`config.mk`:
```
export PLATFORM = asap7
export DESIGN_NAME = transmission_arbiter
export DESIGN_NICKNAME = d
export VERILOG_FILES = /design/src/rtl/transmission_arbiter.sv
export SDC_FILE = /design/constraint.sdc
export NUM_CORES = 1
export LEC_CHECK = 0
export BUFFER_PORTS_ARGS = -buffer_cell BUFx4_ASAP7_75t_R
export CAP_MARGIN = 0
export CELL_PAD_IN_SITES_DETAIL_PLACEMENT = 0
export CELL_PAD_IN_SITES_GLOBAL_PLACEMENT = 1
export CORE_UTILIZATION = 43
export CORNER = BC
export DETAILED_ROUTE_END_ITERATION = 16
export GPL_TIMING_DRIVEN = 0
export HOLD_SLACK_MARGIN = 10.0
export PLACE_DENSITY_LB_ADDON = 0.1
export SETUP_SLACK_MARGIN = 5.0
export SYNTH_ARGS = -nofsm -noshare
export SYNTH_HDL_FRONTEND = slang
export SYNTH_SLANG_ARGS = --single-unit
```
`constraint.sdc`:
```
# times in ps, capacitances in fF
create_clock -name clk_i -period 690 [get_ports clk_i]
set_clock_uncertainty 20 [all_clocks]
set_input_delay 138 -clock clk_i [delete_from_list [all_inputs] [get_ports clk_i]]
set_output_delay 138 -clock clk_i [all_outputs]
set_load 1 [all_outputs]
```
`src/rtl/transmission_arbiter.sv`:
```
// ============================================================================
// transmission_arbiter
// ----------------------------------------------------------------------------
// Shares one serial transmitter between N_REQ requesters. When the block is
// idle and the transmitter is free, one requester is picked round-robin, its
// word and the current prescaler value are latched, and a start request is
// raised towards the transmitter. The block then follows the transmitter
// busy flag through the shift. It signals completion (done_o) or a start
// timeout (err_o) back to the owner with a single-cycle pulse.
//
// Ports
//   clk_i         in   1                     clock
//   reset_i       in   1                     synchronous active-high reset
//   req_i         in   N_REQ                 per-requester transmit request (level)
//   data_i        in   N_REQ*DATA_WIDTH      requester k word at [k*DATA_WIDTH +: DATA_WIDTH]
//   prescl_cfg_i  in   PRSCL_WIDTH           prescaler value for the next transaction
//   grant_o       out  N_REQ                 one-hot transmitter owner, zero when idle
//   done_o        out  N_REQ                 one-cycle completion pulse to the owner
//   err_o         out  N_REQ                 one-cycle timeout pulse to the owner
//   busy_o        out  1                     high whenever the FSM is not idle
//   tx_data_o     out  DATA_WIDTH            word to the transmitter
//   tx_prescl_o   out  PRSCL_WIDTH           prescaler value to the transmitter
//   tx_start_o    out  1                     start request to the transmitter
//   tx_busy_i     in   1                     transmitter busy for the whole shift
// ============================================================================
module transmission_arbiter #(
    parameter int N_REQ       = 4,
    parameter int DATA_WIDTH  = 8,
    parameter int PRSCL_WIDTH = 8,
    parameter int TIMEOUT     = 1024
) (
    input  logic                        clk_i,
    input  logic                        reset_i,
    input  logic [N_REQ-1:0]            req_i,
    input  logic [N_REQ*DATA_WIDTH-1:0] data_i,
    input  logic [PRSCL_WIDTH-1:0]      prescl_cfg_i,
    output logic [N_REQ-1:0]            grant_o,
    output logic [N_REQ-1:0]            done_o,
    output logic [N_REQ-1:0]            err_o,
    output logic                        busy_o,
    output logic [DATA_WIDTH-1:0]       tx_data_o,
    output logic [PRSCL_WIDTH-1:0]      tx_prescl_o,
    output logic                        tx_start_o,
    input  logic                        tx_busy_i
);

    localparam int IDX_W = (N_REQ > 1) ? $clog2(N_REQ) : 1;
    localparam int CNT_W = (TIMEOUT > 1) ? $clog2(TIMEOUT) : 1;

    typedef enum logic [2:0] {
        ST_IDLE  = 3'd0,
        ST_START = 3'd1,
        ST_RUN   = 3'd2,
        ST_DONE  = 3'd3,
        ST_ABORT = 3'd4
    } state_e;

    state_e                 state_q,      state_d;
    logic [N_REQ-1:0]       grant_q,      grant_d;
    logic [N_REQ-1:0]       done_q,       done_d;
    logic [N_REQ-1:0]       err_q,        err_d;
    logic                   tx_start_q,   tx_start_d;
    logic [DATA_WIDTH-1:0]  tx_data_q,    tx_data_d;
    logic [PRSCL_WIDTH-1:0] tx_prescl_q,  tx_prescl_d;
    logic [CNT_W-1:0]       cnt_q,        cnt_d;
    logic [IDX_W-1:0]       last_grant_q, last_grant_d;
    logic [IDX_W-1:0]       owner_q,      owner_d;

    logic                   win_found_s;
    logic [IDX_W-1:0]       win_idx_s;
    logic [IDX_W:0]         cand_s;

    // Round-robin search: first requester at or after (last_grant + 1), wrapping.
    // cand_s has one spare bit so the sum never overflows before the wrap.
    always_comb begin
        win_found_s = 1'b0;
        win_idx_s   = '0;
        cand_s      = '0;
        for (int i = 0; i < N_REQ; i++) begin
            cand_s = {1'b0, last_grant_q} + (IDX_W+1)'(1) + (IDX_W+1)'(i);
            if (cand_s >= (IDX_W+1)'(N_REQ)) begin
                cand_s = cand_s - (IDX_W+1)'(N_REQ);
            end else begin
                cand_s = cand_s;
            end
            if (!win_found_s && req_i[cand_s[IDX_W-1:0]]) begin
                win_found_s = 1'b1;
                win_idx_s   = cand_s[IDX_W-1:0];
            end else begin
                win_found_s = win_found_s;
            end
        end
    end

    // Next-state and registered-output logic for the transaction FSM.
    always_comb begin
        state_d      = state_q;
        grant_d      = grant_q;
        done_d       = '0;
        err_d        = '0;
        tx_start_d   = tx_start_q;
        tx_data_d    = tx_data_q;
        tx_prescl_d  = tx_prescl_q;
        cnt_d        = cnt_q;
        last_grant_d = last_grant_q;
        owner_d      = owner_q;

        case (state_q)
            ST_IDLE: begin
                // A busy transmitter blocks any new grant.
                if (win_found_s && !tx_busy_i) begin
                    state_d     = ST_START;
                    grant_d     = N_REQ'(1) << win_idx_s;
                    owner_d     = win_idx_s;
                    tx_data_d   = data_i[win_idx_s*DATA_WIDTH +: DATA_WIDTH];
                    tx_prescl_d = prescl_cfg_i;
                    tx_start_d  = 1'b1;
                    cnt_d       = '0;
                end else begin
                    state_d = ST_IDLE;
                end
            end
            ST_START: begin
                if (tx_busy_i) begin
                    state_d    = ST_RUN;
                    tx_start_d = 1'b0;
                end else if (cnt_q == CNT_W'(TIMEOUT - 1)) begin
                    state_d      = ST_ABORT;
                    tx_start_d   = 1'b0;
                    grant_d      = '0;
                    err_d        = grant_q;
                    last_grant_d = owner_q;
                end else begin
                    cnt_d = cnt_q + CNT_W'(1);
                end
            end
            ST_RUN: begin
                // The owner's req_i is not looked at here: a dropped request
                // still lets the shift finish and report done.
                if (!tx_busy_i) begin
                    state_d      = ST_DONE;
                    done_d       = grant_q;
                    grant_d      = '0;
                    last_grant_d = owner_q;
                end else begin
                    state_d = ST_RUN;
                end
            end
            ST_DONE: begin
                state_d = ST_IDLE;
            end
            ST_ABORT: begin
                state_d = ST_IDLE;
            end
            default: begin
                state_d    = ST_IDLE;
                grant_d    = '0;
                tx_start_d = 1'b0;
            end
        endcase
    end

    // State and output registers; reset gives requester 0 first priority.
    always_ff @(posedge clk_i) begin
        if (reset_i) begin
            state_q      <= ST_IDLE;
            grant_q      <= '0;
            done_q       <= '0;
            err_q        <= '0;
            tx_start_q   <= 1'b0;
            tx_data_q    <= '0;
            tx_prescl_q  <= '0;
            cnt_q        <= '0;
            last_grant_q <= IDX_W'(N_REQ - 1);
            owner_q      <= '0;
        end else begin
            state_q      <= state_d;
            grant_q      <= grant_d;
            done_q       <= done_d;
            err_q        <= err_d;
            tx_start_q   <= tx_start_d;
            tx_data_q    <= tx_data_d;
            tx_prescl_q  <= tx_prescl_d;
            cnt_q        <= cnt_d;
            last_grant_q <= last_grant_d;
            owner_q      <= owner_d;
        end
    end

    assign grant_o     = grant_q;
    assign done_o      = done_q;
    assign err_o       = err_q;
    assign busy_o      = (state_q != ST_IDLE);
    assign tx_data_o   = tx_data_q;
    assign tx_prescl_o = tx_prescl_q;
    assign tx_start_o  = tx_start_q;

endmodule

```
`asap7_excerpts/config.mk`:
```
# Excerpt of asap7/config.mk
# A value set with ?= is a default, which the design's own settings replace.
export DONT_USE_CELLS          = *x1p*_ASAP7* *xp*_ASAP7*
export DONT_USE_CELLS          += SDF* ICG*
export IO_PLACER_H             ?= M4
export IO_PLACER_V             ?= M5
export PLACE_DENSITY ?= 0.60
export MIN_ROUTING_LAYER       ?= M2
export MIN_CLK_ROUTING_LAYER   ?= M4
export MAX_ROUTING_LAYER       ?= M7
```
`asap7_excerpts/tech.lef`:
```
# Excerpt of asap7/lef/asap7_tech_1x_201209.lef
LAYER M2
  TYPE ROUTING ;
  DIRECTION HORIZONTAL ;
  WIDTH 0.018 ;
  PITCH 0.045 0.036 ;
END M2
LAYER M3
  TYPE ROUTING ;
  DIRECTION VERTICAL ;
  PITCH 0.036 ;
  WIDTH 0.018 ;
END M3
LAYER M4
  TYPE ROUTING ;
  DIRECTION HORIZONTAL ;
  PITCH 0.048 ;
  WIDTH 0.024 ;
END M4
LAYER M5
  TYPE ROUTING ;
  DIRECTION VERTICAL ;
  PITCH 0.048 ;
  WIDTH 0.024 ;
END M5
LAYER M6
  TYPE ROUTING ;
  DIRECTION HORIZONTAL ;
  PITCH 0.064 ;
  WIDTH 0.032 ;
END M6
LAYER M7
  TYPE ROUTING ;
  DIRECTION VERTICAL ;
  PITCH 0.064 ;
  WIDTH 0.032 ;
  TYPE ROUTING ;
  DIRECTION VERTICAL ;
END M7
# Excerpt of asap7/lef/asap7sc7p5t_28_R_1x_220121a.lef
SITE asap7sc7p5t
  CLASS CORE ;
  SIZE 0.054 BY 0.270 ;
END asap7sc7p5t
```
`asap7_excerpts/setRC.tcl`:
```
# Excerpt of asap7/setRC.tcl
# Resistance in kohm and capacitance in fF, per um of wire. Final timing uses extracted values instead.
set_layer_rc -layer M2 -resistance 4.62311E-02 -capacitance 1.84542E-01
set_layer_rc -layer M3 -resistance 3.63251E-02 -capacitance 1.53955E-01
set_layer_rc -layer M4 -resistance 2.03083E-02 -capacitance 1.89434E-01
set_layer_rc -layer M5 -resistance 1.93005E-02 -capacitance 1.71593E-01
set_layer_rc -layer M6 -resistance 1.18619E-02 -capacitance 1.76146E-01
set_layer_rc -layer M7 -resistance 1.25311E-02 -capacitance 1.47030E-01
set_wire_rc -signal -resistance 3.23151E-02 -capacitance 1.73323E-01
set_wire_rc -clock -resistance 5.13971E-02 -capacitance 1.44549E-01
```
`asap7_excerpts/cells.lib`:
```
/* Excerpt of the cell library that the flow read, with its values unchanged. It holds, for a
   selection of cell families, the type with the most instances after synthesis (run 1). It also
   covers part of the worst setup path after layout (run 1). Some of that path's arcs have their
   delay table, in full. Further tables are examples, with their first few index points only. Units
   and nominal conditions, the same in each file, are given once. Other cells, attributes and tables
   are omitted. */
/* asap7/lib/NLDM/asap7sc7p5t_INVBUF_RVT_FF_nldm_220122.lib.gz */
library (asap7sc7p5t_INVBUF_RVT_FF_nldm_211120) {
  delay_model : table_lookup;
  capacitive_load_unit (1,ff);
  leakage_power_unit : "1pW";
  time_unit : "1ps";
  voltage_unit : "1V";
  input_threshold_pct_fall : 50;
  input_threshold_pct_rise : 50;
  nom_temperature : 0;
  nom_voltage : 0.77;
  output_threshold_pct_fall : 50;
  output_threshold_pct_rise : 50;
  slew_lower_threshold_pct_fall : 10;
  slew_lower_threshold_pct_rise : 10;
  slew_upper_threshold_pct_fall : 90;
  slew_upper_threshold_pct_rise : 90;
  operating_conditions (PVT_0P77V_0C) {
    process : 1;
    temperature : 0;
    voltage : 0.77;
  }
  lu_table_template (delay_template_7x7_x1) {
    variable_1 : input_net_transition;
    variable_2 : total_output_net_capacitance;
  }
  cell (BUFx4_ASAP7_75t_R) {
    area : 0.10206;
    pin (Y) {
      direction : output;
      function : "A";
      timing () {
        related_pin : "A";
        timing_sense : positive_unate;
        timing_type : combinational;
        cell_fall (delay_template_7x7_x1) {
          index_1 ("5, 10, 20, 40, 80, 160, 320");
          index_2 ("2.88, 5.76, 11.52, 23.04, 46.08, 92.16, 184.32");
          values ( \
            "18.9473, 21.5124, 25.7711, 33.1743, 46.9534, 73.9535, 127.789", \
            "20.4529, 23.065, 27.3391, 34.754, 48.5328, 75.5265, 129.343", \
            "23.9217, 26.5185, 30.7907, 38.1769, 51.9492, 78.9506, 132.736", \
            "30.1347, 32.7855, 37.0947, 44.4477, 58.1987, 85.1778, 138.958", \
            "38.9961, 41.8456, 46.309, 53.9355, 67.826, 94.7909, 148.461", \
            "51.3636, 54.4924, 59.4302, 67.4496, 81.4959, 108.576, 162.229", \
            "68.7158, 72.2414, 77.7109, 86.2596, 100.606, 127.462, 180.908" \
          );
        }
      }
    }
    pin (A) {
      direction : input;
      capacitance : 0.581966;
      rise_capacitance : 0.581966;
      fall_capacitance : 0.581489;
    }
  }
  cell (INVx1_ASAP7_75t_R) {
    area : 0.04374;
    leakage_power () {
      value : 32.6162;
    }
    pin (Y) {
      direction : output;
      function : "!A";
    }
    pin (A) {
      direction : input;
      capacitance : 0.683716;
      rise_capacitance : 0.683678;
      fall_capacitance : 0.683716;
    }
  }
}
/* asap7/lib/NLDM/asap7sc7p5t_SIMPLE_RVT_FF_nldm_211120.lib.gz */
library (asap7sc7p5t_SIMPLE_RVT_FF_nldm_250407) {
  lu_table_template (delay_template_7x7) {
    variable_1 : input_net_transition;
    variable_2 : total_output_net_capacitance;
  }
  power_lut_template (power_template_7x7) {
    variable_1 : input_transition_time;
    variable_2 : total_output_net_capacitance;
  }
  cell (AND3x1_ASAP7_75t_R) {
    area : 0.08748;
    cell_leakage_power : 64.4823;
    leakage_power () {
      value : 64.4823;
    }
    pin (Y) {
      direction : output;
      function : "(A * B * C)";
      timing () {
        related_pin : "A";
        timing_sense : positive_unate;
        timing_type : combinational;
        cell_rise (delay_template_7x7) {
          index_1 ("5, 10, 20, 40, 80, 160, 320");
          index_2 ("0.72, 1.44, 2.88, 5.76, 11.52, 23.04, 46.08");
          values ( \
            "16.0344, 18.6404, 23.0903, 31.0843, 46.3355, 76.5464, 136.823", \
            "17.3127, 19.9042, 24.3472, 32.3537, 47.6155, 77.8285, 138.107", \
            "19.8466, 22.4517, 26.9087, 34.9106, 50.1874, 80.3965, 140.697", \
            "23.2598, 25.891, 30.4629, 38.6268, 53.9673, 84.1819, 144.492", \
            "28.0943, 30.7526, 35.2763, 43.4149, 58.9087, 89.3045, 149.595", \
            "34.8629, 37.6854, 42.2992, 50.426, 65.7889, 96.2693, 156.899", \
            "44.3464, 47.5245, 52.4611, 60.7998, 76.2058, 106.644, 167.15" \
          );
        }
      }
      internal_power () {
        related_pin : "C";
        rise_power (power_template_7x7) {
          index_1 ("5, 10");
          index_2 ("0.72, 1.44");
          values ( \
            "0.362125, 0.371959", \
            "0.351447, 0.361175" \
          );
        }
      }
    }
    pin (A) {
      direction : input;
      capacitance : 0.653322;
      rise_capacitance : 0.652422;
      fall_capacitance : 0.653322;
    }
    pin (B) {
      direction : input;
      capacitance : 0.612447;
      rise_capacitance : 0.612447;
      fall_capacitance : 0.601276;
    }
    pin (C) {
      direction : input;
      capacitance : 0.645417;
      rise_capacitance : 0.645417;
      fall_capacitance : 0.633478;
    }
  }
}
/* asap7/lib/NLDM/asap7sc7p5t_SEQ_RVT_FF_nldm_220123.lib */
library (asap7sc7p5t_SEQ_RVT_FF_nldm_220123) {
  lu_table_template (delay_template_7x7) {
    variable_1 : input_net_transition;
    variable_2 : total_output_net_capacitance;
  }
  power_lut_template (passive_power_template_7x1) {
    variable_1 : input_transition_time;
  }
  cell (DFFHQNx1_ASAP7_75t_R) {
    area : 0.2916;
    leakage_power () {
      value : 150.698;
    }
    pin (QN) {
      direction : output;
      function : "IQN";
      timing () {
        related_pin : "CLK";
        timing_sense : non_unate;
        timing_type : rising_edge;
        cell_rise (delay_template_7x7) {
          index_1 ("5, 10, 20, 40, 80, 160, 320");
          index_2 ("0.72, 1.44, 2.88, 5.76, 11.52, 23.04, 46.08");
          values ( \
            "33.7549, 37.0862, 42.5329, 51.6495, 67.6078, 98.0141, 158.312", \
            "35.3278, 38.6193, 44.0722, 53.2093, 69.1807, 99.5755, 159.863", \
            "37.8917, 41.225, 46.6707, 55.7888, 71.7458, 102.15, 162.447", \
            "41.5975, 44.9369, 50.3807, 59.4977, 75.4545, 105.863, 166.15", \
            "46.4214, 49.7606, 55.2055, 64.3239, 80.2705, 110.691, 170.977", \
            "52.6827, 56.0193, 61.4665, 70.5944, 86.5556, 116.977, 177.287", \
            "60.1412, 63.481, 68.9239, 78.0464, 94.0076, 124.42, 184.711" \
          );
        }
      }
    }
    pin (CLK) {
      direction : input;
      capacitance : 0.52201;
      rise_capacitance : 0.517449;
      fall_capacitance : 0.52201;
      internal_power () {
        when : "(!D * !QN)";
        fall_power (passive_power_template_7x1) {
          index_1 ("5, 10");
          values ( \
            "0.729938, 0.724046" \
          );
        }
      }
    }
    pin (D) {
      direction : input;
      capacitance : 0.62135;
      rise_capacitance : 0.62135;
      fall_capacitance : 0.619256;
    }
    ff (IQN,IQNN) {
      clocked_on : "CLK";
      next_state : "!D";
    }
  }
}
```
# Yosys cells after proc, flatten, opt, wreduce, memory -nomap -nowiden
# Index checks and enable logic that the tools add are counted.
# classes
addsub,9
n_shift,2
bitwise,5
magnitude_cmp,8
div_mod_pow,0
reduce_logical,21
multipliers,0
n_mux,42
eq_ne,11
# op_table
operator,n
32-bit by 6-bit variable part select with 8-bit output,1
10-bit two-way mux,3
2-bit two-way mux,11
10-bit case mux with 2 select lines,1
4-bit two-way mux,4
4-bit case mux with 4 select lines,1
1-bit two-way mux,13
"3-bit >= comparator, second input constant",4
"2-bit by 3-bit less-than comparator with 1-bit output, second input constant",4
"10-bit by 1-bit adder with 10-bit output, second input constant",1
"10-bit equality test, second input constant",1
"2-bit != test, second input constant",5
3-bit case mux with 3 select lines,1
1-bit binary-select mux with 2-bit select,4
4-bit AND reduction,2
"2-bit by 1-bit subtractor with 2-bit output, second input constant",4
"3-bit by 2-bit adder with 3-bit output, second input constant",2
"3-bit by 2-bit equality test with 1-bit output, second input constant",2
3-bit two-way mux,2
3-bit OR reduction,2
1-bit inverter,5
5-bit AND reduction,1
1-bit logical AND,4
1-bit logical NOT,4
other kinds (15),16
# totals
elab_cells,108
latchBits,0
reg_bits,46
input_bits,47
mem_bits_ro,0
out_inout_bits,30
mem_bits_rw,0
memories,0

# Longest topological paths before layout
# Gate-level depths: netlist (run 1).
# logic_depth
depth_word,18
mapped_depth,8
ltp_nobuf,6

# Worst setup path after synthesis (run 1)
# OpenSTA, ideal clock, no wires.
# synth_timing
kind,input to register
startpoint,in req_i[1]
endpoint,reg tx_data_q[1] (netlist: tx_data_o[1])
cell_stages,8
arrival_ps,290.3
required_ps,662.9
setup_ps,7.1
n_path_buf,2
path_slack_ps,372.6
path_cell_list,BUFx2 -> NAND3x1 -> AND2x4 -> NAND2x1 -> BUFx2 -> AO21x1 -> AO222x2 -> OA21x2
# synth_between
elab_chain_cells,14
word_cells_on_any_way,25
cone_classes,shift: 1; mux: 16; reduce/logical: 8
# synth_lines
item,line_no,source
from (decl),34,"input logic [N_REQ-1:0] req_i,"
branches (longest 14 deep; another with 1-bit binary-select mux with 2-bit select),n/a,
to (signal assigned),182,tx_data_q <= tx_data_d;
to (decl),63,"logic [DATA_WIDTH-1:0] tx_data_q, tx_data_d;"
# Parallel ways; which one is timed is not known. The select of a mux whose other input is x is not followed.
# A chain may end at the register's enable or synchronous reset.

# Worst setup path after layout (run 1)
# layout_timing
startpoint,reg state_q[1]
endpoint,out busy_o
# layout_between
elab_chain_cells,1
# layout_lines
item,line_no,source
from (decl),58,"state_e state_q, state_d;"
from (signal assigned),177,state_q <= state_d;
3-bit nonzero test,193,assign busy_o = (state_q != ST_IDLE);
to (decl),40,"output logic busy_o,"
# Every way passes these cells.

# The excerpt's cells in the synthesized netlist (run 1)
# synth_cells_by_type
cell,n,area_um2
DFFHQNx1,46,13.414
INVx1,44,1.925
AND3x1,27,2.362
types not in the excerpt (34),147,15.892
total,264,33.592

# Cell delays on the worst setup path of the routed design (run 1)
# Extracted parasitics: loads include the wires, and delays are computed at the effective capacitance, not at the whole load.
# layout_launch
kind,register to output
launch_clock_arrival_ps,41.8
# layout_arcs
cell,arc,edge_in_out,input_wire_delay_ps,input_transition_ps,load_cap_fF,arc_delay_ps,out_arrival_ps
DFFHQNx1,CLK->QN,rise->rise,0.0,32.5,1.29,42.9,84.6
BUFx2,A->Y,rise->rise,0.0,16.2,9.57,27.1,111.8
AND3x1,A->Y,rise->rise,1.4,33.1,0.74,22.1,135.3
INVx1,A->Y,rise->fall,0.1,9.6,0.65,5.6,140.9
BUFx4,A->Y,fall->fall,0.0,6.0,1.16,17.7,158.7
# layout_path_end
arrival_ps,158.8
required_ps,532.0
path_slack_ps,373.2

==> results by group, run 1 <==
Global route
  – Global-route wire length before repair: 1.14 mm
  – Largest net degree at the start of global routing: 16
  – Vias in the first global route: 2480
  – GRT Total Usage: 0.0734
  – Total gr overflow: 0

Place
  – Dpl cells: 402
  – Placement-stage cell area: 43.0 um^2
  – Routability congestion estimate: 0.536
  – # port buffers: 74
  – Dpl hpwl: 557 um

Synth
  – Top cells by area, synth: DFFHQNx1 40%, AND3x1 7.0%, INVx1 5.7%
  – Synth Net Count: 311
  – Register area share after synthesis: 0.399
  – Xor and xnor area share after synthesis: 0.0148
  – Mean post-synth cell area: 0.127 um^2
  – Post-synthesis compound-gate area fraction: 0.234
  – Post-Syn Area: 33.6 um^2
  – Most frequent cell after synthesis: DFFHQNx1
  – Post-synth top flop: DFFHQNx1
  – Total number of yosys warnings: 1
  – Adder-Cell Fraction of Synth Area: 0
  – Synth async-reset ratio: 0
  – Seq cells post-synth: 46
  – Synth area leader: DFFHQNx1
  – Simple-gate area share of the yosys netlist: 0.262
  – Combinational family with the most area after synthesis: simple AND/OR/NAND/NOR gates
  – Most common library cells after synthesis: 46 x DFFHQNx1, 44 x INVx1, 27 x AND3x1, 17 x NOR2x1, 15 x OA21x2
  – Share of the synthesized area in the top cell type: 0.399
  – Cell count after synthesis: 264
  – Synth cell types: 37

Clock tree
  – H-tree depth: 2
  – Root Buffer: BUFx2
  – Reg clk slew, reported paths: 34 ps
  – CTS tree: done
  – CTS Sinks: 46
  – Post-CTS setup buffers: 0
  – Total CTS buffers: 5
  – Post_cts resized: 0
  – Later-pin clock latency in the skew report: 43 ps
  – Hold buffers post-CTS: 0
  – CTS Buffer Depth: 2

Timing
  – Final max-slew violation count: 0
  – Hold_ws: 20.1 ps
  – Final hold vios: 0
  – RSZ-0062 raised after global routing: false
  – Setup TNS: 0 ps
  – Fin crit period: 317 ps
  – Period utilisation layout: 0.459
  – Fmax: 3.16 GHz
  – Final setup vio count: 0
  – Max_slew headroom: 0.861
  – Worst-Margin Slew: 44.5 ps

Pwr
  – PwrDens: 5510 mW/mm^2
  – Switching power: 68.1 uW
  – Peak supply drop: 1.28 mV
  – Sw Ratio: 0.282
  – Part of the power in registers: 0.472
  – Gate power share: 0.289
  – P_int: 173 uW
  – Leakage: 0.0274 uW
  – Clock power share: 0.239

Layout
  – Register Area: 13.4 um^2
  – Fillers: 417
  – Share of layout cells above drive strength 1: 0.460
  – Fin area: 43.8 um^2
  – Total Nets Final: 392
  – Post-layout util: 0.576
  – Antenna Cells: 0
  – Cell Count, Final, Fillers Out: 410
  – Multi-input logic area: 17.1 um^2
  – P&R area growth vs syn: 30.4%

Job
  – Max-Cap Viols: 0

Drt
  – Final WL: 701 um
  – Vias: 2557
  – Antenna viol nets, final: 0
  – DRT Pass-1 Iters: 4
  – Average routed wire per standard cell: 1.71 um
  – Vias per inst: 6.24
  – DRC: 0
  – Initial drt markers: 83

Setup path
  – R2R Path End: tx_start_o$_SDFFE_PP0P_
  – CP Capture Type: output port
  – Buffers and inverters on the worst path: 3
  – Worst Path Arrival: 159 ps
  – Slowest-stage cell, CP: DFFHQNx1
  – Critical path class: register to output port
  – CP required: 532 ps
  – Reg2reg start: cnt_q[0]$_SDFFE_PP0P_
  – Cells on worst reg2reg path: 6
  – CP Launch Type: register
  – Reg-to-reg setup timing slack: 443 ps
  – Top Family by Delay on Critical Path: buffers and inverters
  – CP peak stage delay: 43 ps
  – CP max FO: 10
  – Critical path, cell by cell: BUFx2 > AND3x1 > INVx1 > BUFx4

Worst hold path
  – Hold Path Class: register to register
  – Hold endpoint: done_o[3]$_SDFF_PP0_
  – Worst Hold Launch: grant_o[3]$_SDFFE_PP0P_
  – Hold Path Cell Cnt: 1

Floorplanning
  – Core area: 76.0 um^2
  – Die Area: 117 um^2
  – Io pins: 77
  – Die H: 10.8 um
  – Initial Util: 0.442
  – Die X: 10.8 um
  – Row count: 32

Run status
  – Status: finished clean
==> per-stage QoR <==
stage	total power, uW	setup slack (ps)
6_report	241	373
3_5_place_dp	188	336
5_1_grt	248	368
3_3_place_gp	188	337
4_1_cts	243	373
2_1_floorplan	164	373
==> layout by cell type, fill, tap and decap left out, types with 4 or more instances in the layout <==
cell       n
AO221x1    6
OR2x2      9
BUFx4     74
OR3x1      5
OA211x2   13
DFFHQNx1  46
AND2x2     6
NAND2x1   12
NOR2x1    17
AO222x2    6
AO32x1     4
AO21x1    11
OA21x2    15
INVx1     44
AND3x1    27
BUFx2     17
==> power by group through the flow <==
stage          sequential (uW)  combinational, uW  clock [uW]
2_1_floorplan              117               47.1           0
3_3_place_gp               118               70.0           0
3_5_place_dp               118               70.1           0
4_1_cts                    114               70.3        58.4
5_1_grt                    114               73.0        61.1
6_report                   114               69.8        57.7
==> metal layers <==
metal,vias up,routed length [um],global-route usage
M1,1074,-,-
M2,1281,296,0.170
M3,140,297,0.127
M4,62,46,0.0227
M5,0,62,0.0434
M6,0,0,0
M7,-,0,0
==> kinds of logic after synthesis <==
group	after synthesis
simple gates	91
compound gates	66
buf+inv	58
flops	46
xor+xnor	3
==> worst register-to-register path, stage delays in order, from the launching register on <==
cell	delay (ps)
DFFHQNx1	55
OR4x1	40
OR4x2	45
NAND2x2	15
BUFx6f	18
AND5x2	30
OA211x2	19
==> cell type report <==
class | count | share of cell area
clock buffers | 6 | 0.0136
well taps | 64 | 0.0426
flip-flops and latches | 46 | 0.306
repair buffers | 74 | 0.172
multi-input cells | 160 | 0.391
inverters | 44 | 0.0439
clock inverters | 2 | 0.00433
plain buffers | 14 | 0.0253
==> flip-flops by register name, indices dropped and copies added (netlist names) <==
signal,count
state_q,3
grant_o,4
done_o,4
tx_start_o,1
tx_prescl_o,8
cnt_q,10
owner_q,2
tx_data_o,8
err_o,4
last_grant_q,2
==> worst max-delay path by stage <==
stage	slack [ps]	start	cells after the start	endpoint
after CTS	373	state_q[1]$_SDFFE_PP0P_	4	busy_o
after detailed placement	336	req_i[3]	7	cnt_q[7]$_SDFFE_PP0P_
after global routing	368	state_q[1]$_SDFFE_PP0P_	4	busy_o
after global placement	337	req_i[3]	7	cnt_q[7]$_SDFFE_PP0P_
after floorplan	373	req_i[1]	8	tx_data_o[1]$_SDFFE_PP0P_
final	373	state_q[1]$_SDFFE_PP0P_	4	busy_o
Power figures use the tool's default switching activity.
==> run 2: changes to the inputs <==
Settings changed: ABC_AREA set to 1.
Clock period 690 ps to 295 ps, I/O delays scaled along.
==> run 2 against run 1 <==
Effect of this change:
- area after synthesis increased by 32%
- sequential power increased to 2.7 times the previous value
- final cell count increased by 34%
- hold slack got worse by 7.5 ps
- synthesized cell count increased by 39%
- cell area increased by 33%
- sequential share of layout area decreased by 7.5 points
- non-clock buffer count increased by 27
- critical endpoint is now tx_data_o[5]$_SDFFE_PP0P_
==> results by group, run 2 <==
Run status
  – Status: finished clean

Drt
  – Vias per inst: 5.90
  – Average routed wire per standard cell: 1.51 um
  – DRT Pass-1 Iters: 3
  – Final WL: 831 um
  – Antenna viol nets, final: 0
  – DRC: 0
  – DR WL M3: 404 um
  – M4 routed WL: 50 um
  – Vias: 3243
  – M2 wire length: 325 um
  – Initial drt markers: 33

Synth
  – Cell count after synthesis: 366
  – Total number of yosys warnings: 1
  – Top cells by area, synth: DFFHQNx1 30%, AOI21x1 12%, OAI21x1 9.2%
  – Synth cell types: 27
  – Post-Syn Area: 44.4 um^2
  – Seq cells post-synth: 46
  – Most common library cells after synthesis: 65 x INVx1, 46 x AOI21x1, 46 x DFFHQNx1, 35 x OAI21x1, 30 x NAND2x1
  – Synth area leader: DFFHQNx1
  – Most frequent cell after synthesis: INVx1
  – Post-synth top flop: DFFHQNx1
  – Synth Net Count: 413
  – Register area share after synthesis: 0.302
  – Share of the synthesized area in the top cell type: 0.302
  – Synth async-reset ratio: 0
  – Mean post-synth cell area: 0.121 um^2

Setup path
  – CP max FO: 10
  – CP Launch Point: last_grant_q[0]$_SDFFE_PP1P_
  – Worst Path Arrival: 297 ps
  – Top Family by Delay on Critical Path: buffers and inverters
  – CP Launch Type: register
  – CP peak stage delay: 57 ps
  – Reg2reg start: last_grant_q[0]$_SDFFE_PP1P_
  – Critical path class: register to register
  – CP required: 308 ps
  – CP Capture Type: register
  – Critical path, cell by cell: BUFx3 > XNOR2x2 > OAI21x1 > NAND2x2 > NOR2x1 > AOI21x1 > BUFx6f > INVx5 > BUFx12f > NAND3x1 > AOI21x1 > NOR2x1 > AOI21x1
  – Most used cell, CP: AOI21x1
  – Slowest-stage cell, CP: DFFHQNx2
  – Buffers and inverters on the worst path: 4

Floorplanning
  – Die Area: 148 um^2
  – Initial Util: 0.440
  – Die X: 12.2 um
  – Die H: 12.2 um
  – Core area: 101 um^2
  – Io pins: 77
  – Row count: 37

Global route
  – Vias in the first global route: 3185
  – Total gr overflow: 0
  – Global-route wire length before repair: 1.38 mm
  – GRT Total Usage: 0.0705
  – Largest net degree at the start of global routing: 16

Timing
  – Final max-slew violation count: 0
  – Final setup vio count: 0
  – Hold_ws: 12.6 ps
  – Final hold vios: 0
  – Fmax: 3.53 GHz
  – Period utilisation layout: 0.961
  – Fin crit period: 284 ps
  – Worst-Margin Slew: 53.5 ps
  – Max_slew headroom: 0.833
  – RSZ-0062 raised after global routing: true

Clock tree
  – Root Buffer: BUFx2
  – CTS tree: done
  – CTS Sinks: 46
  – Total CTS buffers: 5
  – Later-pin clock latency in the skew report: 43 ps
  – H-tree depth: 2
  – Reg clk slew, reported paths: 35 ps
  – CTS Buffer Depth: 2

Layout
  – Total Nets Final: 522
  – Cell Count, Final, Fillers Out: 550
  – Commonest cells after routing, fill and taps aside: 76 x BUFx4, 65 x INVx1, 46 x AOI21x1
  – Post-layout util: 0.576
  – Max reg flops: 10
  – Fin area: 58.1 um^2
  – Multi-input logic area: 26.1 um^2
  – Largest Register: cnt_q
  – Antenna Cells: 0
  – Leading cell type in the layout, fill and taps excluded: BUFx4
  – P&R area growth vs syn: 30.9%
  – Share of layout cells above drive strength 1: 0.370
  – Fillers: 608
  – Register Area: 13.4 um^2

Place
  – Placement-stage cell area: 54.3 um^2
  – Dpl hpwl: 674 um
  – # port buffers: 76
  – Routability congestion estimate: 0.508
  – Dpl cells: 516

Job
  – Max-Cap Viols: 0

Worst hold path
  – Worst Hold Launch: data_i[30]
  – Hold Path Class: input port to register

Pwr
  – Total Power: 1030 uW
  – Peak supply drop: 6.76 mV
  – Leakage: 0.0368 uW
  – PwrDens: 17800 mW/mm^2
==> run 2: final timing paths <==
| kind | end | slack (ps) | cells past startpoint |
|---|---|---|---|
| max reg2reg | tx_data_o[5]$_SDFFE_PP0P_ | 11 | 13 |
| max | tx_data_o[5]$_SDFFE_PP0P_ | 11 | 13 |
| min | tx_data_o[6]$_SDFFE_PP0P_ | 13 | 3 |
| min reg2reg | tx_prescl_o[1]$_SDFFE_PP0P_ | 16 | 1 |
==> run 2: repair_timing <==
action,in CTS,in global routing
setup endpoints to repair,15,21
setup buffers,2,15
hold endpoints to repair,4,4
resized for setup,1,11
pin swaps,1,2
hold buffers,4,4
gates cloned,0,1
==> run 2: layout make-up <==
cell class | count | area share
clock inverters | 1 | 0.00176
well taps | 74 | 0.0372
multi-input cells | 233 | 0.450
clock buffers | 7 | 0.0178
repair buffers | 102 | 0.173
inverters | 74 | 0.0603
plain buffers | 13 | 0.0291
flip-flops and latches | 46 | 0.231
==> run 2: worst min-delay path, cell delays in order <==
cell	delay, ps
BUFx4	16
AOI21x1	8
AOI21x1	7
==> run 2: metrics by stage <==
stage / setup TNS, ps / setup WS [ps]
2_1_floorplan: 0 / 17.8
3_3_place_gp: -3.63 / -1.95
3_5_place_dp: -4.76 / -2.41
4_1_cts: 0 / 2.64
5_1_grt: 0 / 3.57
6_report: 0 / 11.4
==> run 2: power breakdown <==
group	leakage (uW)	switching [uW]	internal, uW
clock network	0.000984	85.3	94.7
registers	0.00748	19.2	283
logic	0.0284	320	229
total	0.0368	425	608
==> run 2: per-layer routing <==
metal,part of all wire,track usage
M7,0,0
M5,0.059,0.0317
M6,0,0
M3,0.49,0.139
M2,0.39,0.152
M4,0.060,0.0234
==> run 2: kinds of logic after synthesis <==
group | after synthesis | synth area share
AOI/OAI and AO/OA | 111 | 0.286
xor gates and xnor gates | 5 | 0.0181
buffers and inverters | 87 | 0.110
DFF | 46 | 0.302
and+or+nand+nor | 117 | 0.284
==> run 3: changes to the inputs <==
Settings changed: ABC_AREA 1 to 0, CORE_UTILIZATION 43 to 40.
==> run 3 against run 2 <==
Effect of this change:
- non-clock buffer count shrank 27
- sequential cell count unchanged
- count of clock-buffer cells in the layout fell by 1
- largest cell class unchanged
- largest power group is now sequential cells
==> results by group, run 3 (synthesis results as in run 1) <==
Run status
  – Status: finished clean

Setup path
  – Top Family by Delay on Critical Path: simple AND/OR/NAND/NOR gates
  – CP Launch Type: register
  – Critical path, cell by cell: OR4x1 > OR4x2 > NAND2x2 > BUFx6f > AND5x2 > OA211x2
  – CP Launch Point: cnt_q[0]$_SDFFE_PP0P_
  – Reg2reg start: cnt_q[0]$_SDFFE_PP0P_
  – CP peak stage delay: 55 ps
  – Worst Path Arrival: 265 ps
  – CP Capture Type: register
  – CP max FO: 10
  – Slowest-stage cell, CP: DFFHQNx1
  – Critical path class: register to register
  – CP required: 312 ps
  – Buffers and inverters on the worst path: 1

Timing
  – Final max-slew violation count: 0
  – RSZ-0062 raised after global routing: false
  – Setup ws final: 47.1 ps
  – Setup TNS: 0 ps
  – Worst-Margin Slew: 45.1 ps
  – Hold_ws: 15.0 ps
  – Fin crit period: 248 ps
  – Period utilisation layout: 0.840
  – Fmax: 4.03 GHz
  – Max_slew headroom: 0.859
  – Final setup vio count: 0
  – Final hold vios: 0

Floorplanning
  – Io pins: 77
  – Core area: 81.3 um^2
  – Die X: 11.2 um
  – Die H: 11.2 um
  – Die Area: 125 um^2
  – Initial Util: 0.413
  – Row count: 33

Place
  – Setup WS pre-CTS: 19.0 ps
  – Routability congestion estimate: 0.514
  – Placement-stage cell area: 43.1 um^2
  – Dpl hpwl: 567 um
  – # port buffers: 74

Drt
  – Final WL: 715 um
  – Antenna viol nets, final: 0
  – Initial drt markers: 73
  – DRT Pass-1 Iters: 4
  – Vias per inst: 6.25
  – DRC: 0
  – Vias: 2574
  – Average routed wire per standard cell: 1.74 um

Global route
  – GRT Total Usage: 0.0709
  – Largest net degree at the start of global routing: 16
  – Total gr overflow: 0
  – Vias in the first global route: 2468
  – Global-route wire length before repair: 1.14 mm

Pwr
  – Peak supply drop: 2.96 mV
  – Leakage: 0.0274 uW
  – Total Power: 564 uW
  – PwrDens: 12900 mW/mm^2

Clock tree
  – CTS Buffer Depth: 2
  – CTS Sinks: 46
  – H-tree depth: 2
  – Post_cts resized: 0
  – Reg clk slew, reported paths: 33 ps
  – Later-pin clock latency in the skew report: 42 ps
  – CTS tree: done
  – Total CTS buffers: 5
  – Root Buffer: BUFx2
  – Hold buffers post-CTS: 0
  – Post-CTS setup buffers: 0

Layout
  – Register Area: 13.4 um^2
  – Largest Register: cnt_q
  – Fillers: 436
  – Fin area: 43.9 um^2
  – Commonest cells after routing, fill and taps aside: 74 x BUFx4, 46 x DFFHQNx1, 44 x INVx1
  – P&R area growth vs syn: 30.6%
  – Multi-input logic area: 17.1 um^2
  – Share of layout cells above drive strength 1: 0.460
  – Total Nets Final: 392
  – Max reg flops: 10
  – Antenna Cells: 0
  – Leading cell type in the layout, fill and taps excluded: BUFx4

Worst hold path
  – Hold Path Class: input port to register
  – Worst Hold Launch: reset_i

Job
  – Max-Cap Viols: 0
## run 3: changes by cell type in the layout (fill, tap and decap cells not counted), moves of 10 or more
cell     before  now
OA211x2       0   13
AOI21x1      46    3
NAND3x1      19    1
OAI21x1      35    3
OA21x2        5   15
BUFx3        16    1
INVx1        65   44
AND2x2       18    6
NAND2x1      30   12
AND3x1        5   27
## run 3: final timing paths
kind / cells after the start / slack, ps / to
max: 6 / 47 / tx_start_o$_SDFFE_PP0P_
min: 2 / 15 / owner_q[1]$_SDFFE_PP0P_
max reg2reg: 6 / 47 / tx_start_o$_SDFFE_PP0P_
min reg2reg: 1 / 20 / err_o[3]$_SDFF_PP0_
## run 3: final cells by class
cell class / count / share of cell area
multi-input cells: 160 / 0.391
flip-flops and latches: 46 / 0.306
repair buffers: 74 / 0.172
inverters: 44 / 0.0439
well taps: 66 / 0.0439
plain buffers: 14 / 0.0253
clock buffers: 6 / 0.0136
clock inverters: 2 / 0.00432
## run 3: worst reg2reg max path, delay by kind of cell (launching register included)
family                 cells  stage delay (ps)
AOI/OAI and AO/OA          1               19
buffers and inverters      1               18
DFF                        1               55
and+or+nand+nor            4              132
## run 3: power breakdown
group	switching (uW)	internal (uW)
clock	82.6	51.8
combinational	66.7	96.8
sequential	9.93	256
## run 3: routing by layer
metal | GRT usage | wire length [um] | part of all wire
M7 | 0 | 0 | 0
M6 | 0 | 0 | 0
M5 | 0.0317 | 53 | 0.074
M4 | 0.0273 | 65 | 0.091
M3 | 0.121 | 295 | 0.41
M2 | 0.169 | 300 | 0.42
## run 3: through the flow
step | instances | util
after CTS | 412 | 0.539
after floorplan | 264 | -
after detailed placement | 404 | 0.530
after global routing | 412 | 0.539
after global placement | 404 | 0.530
final | 412 | 0.539
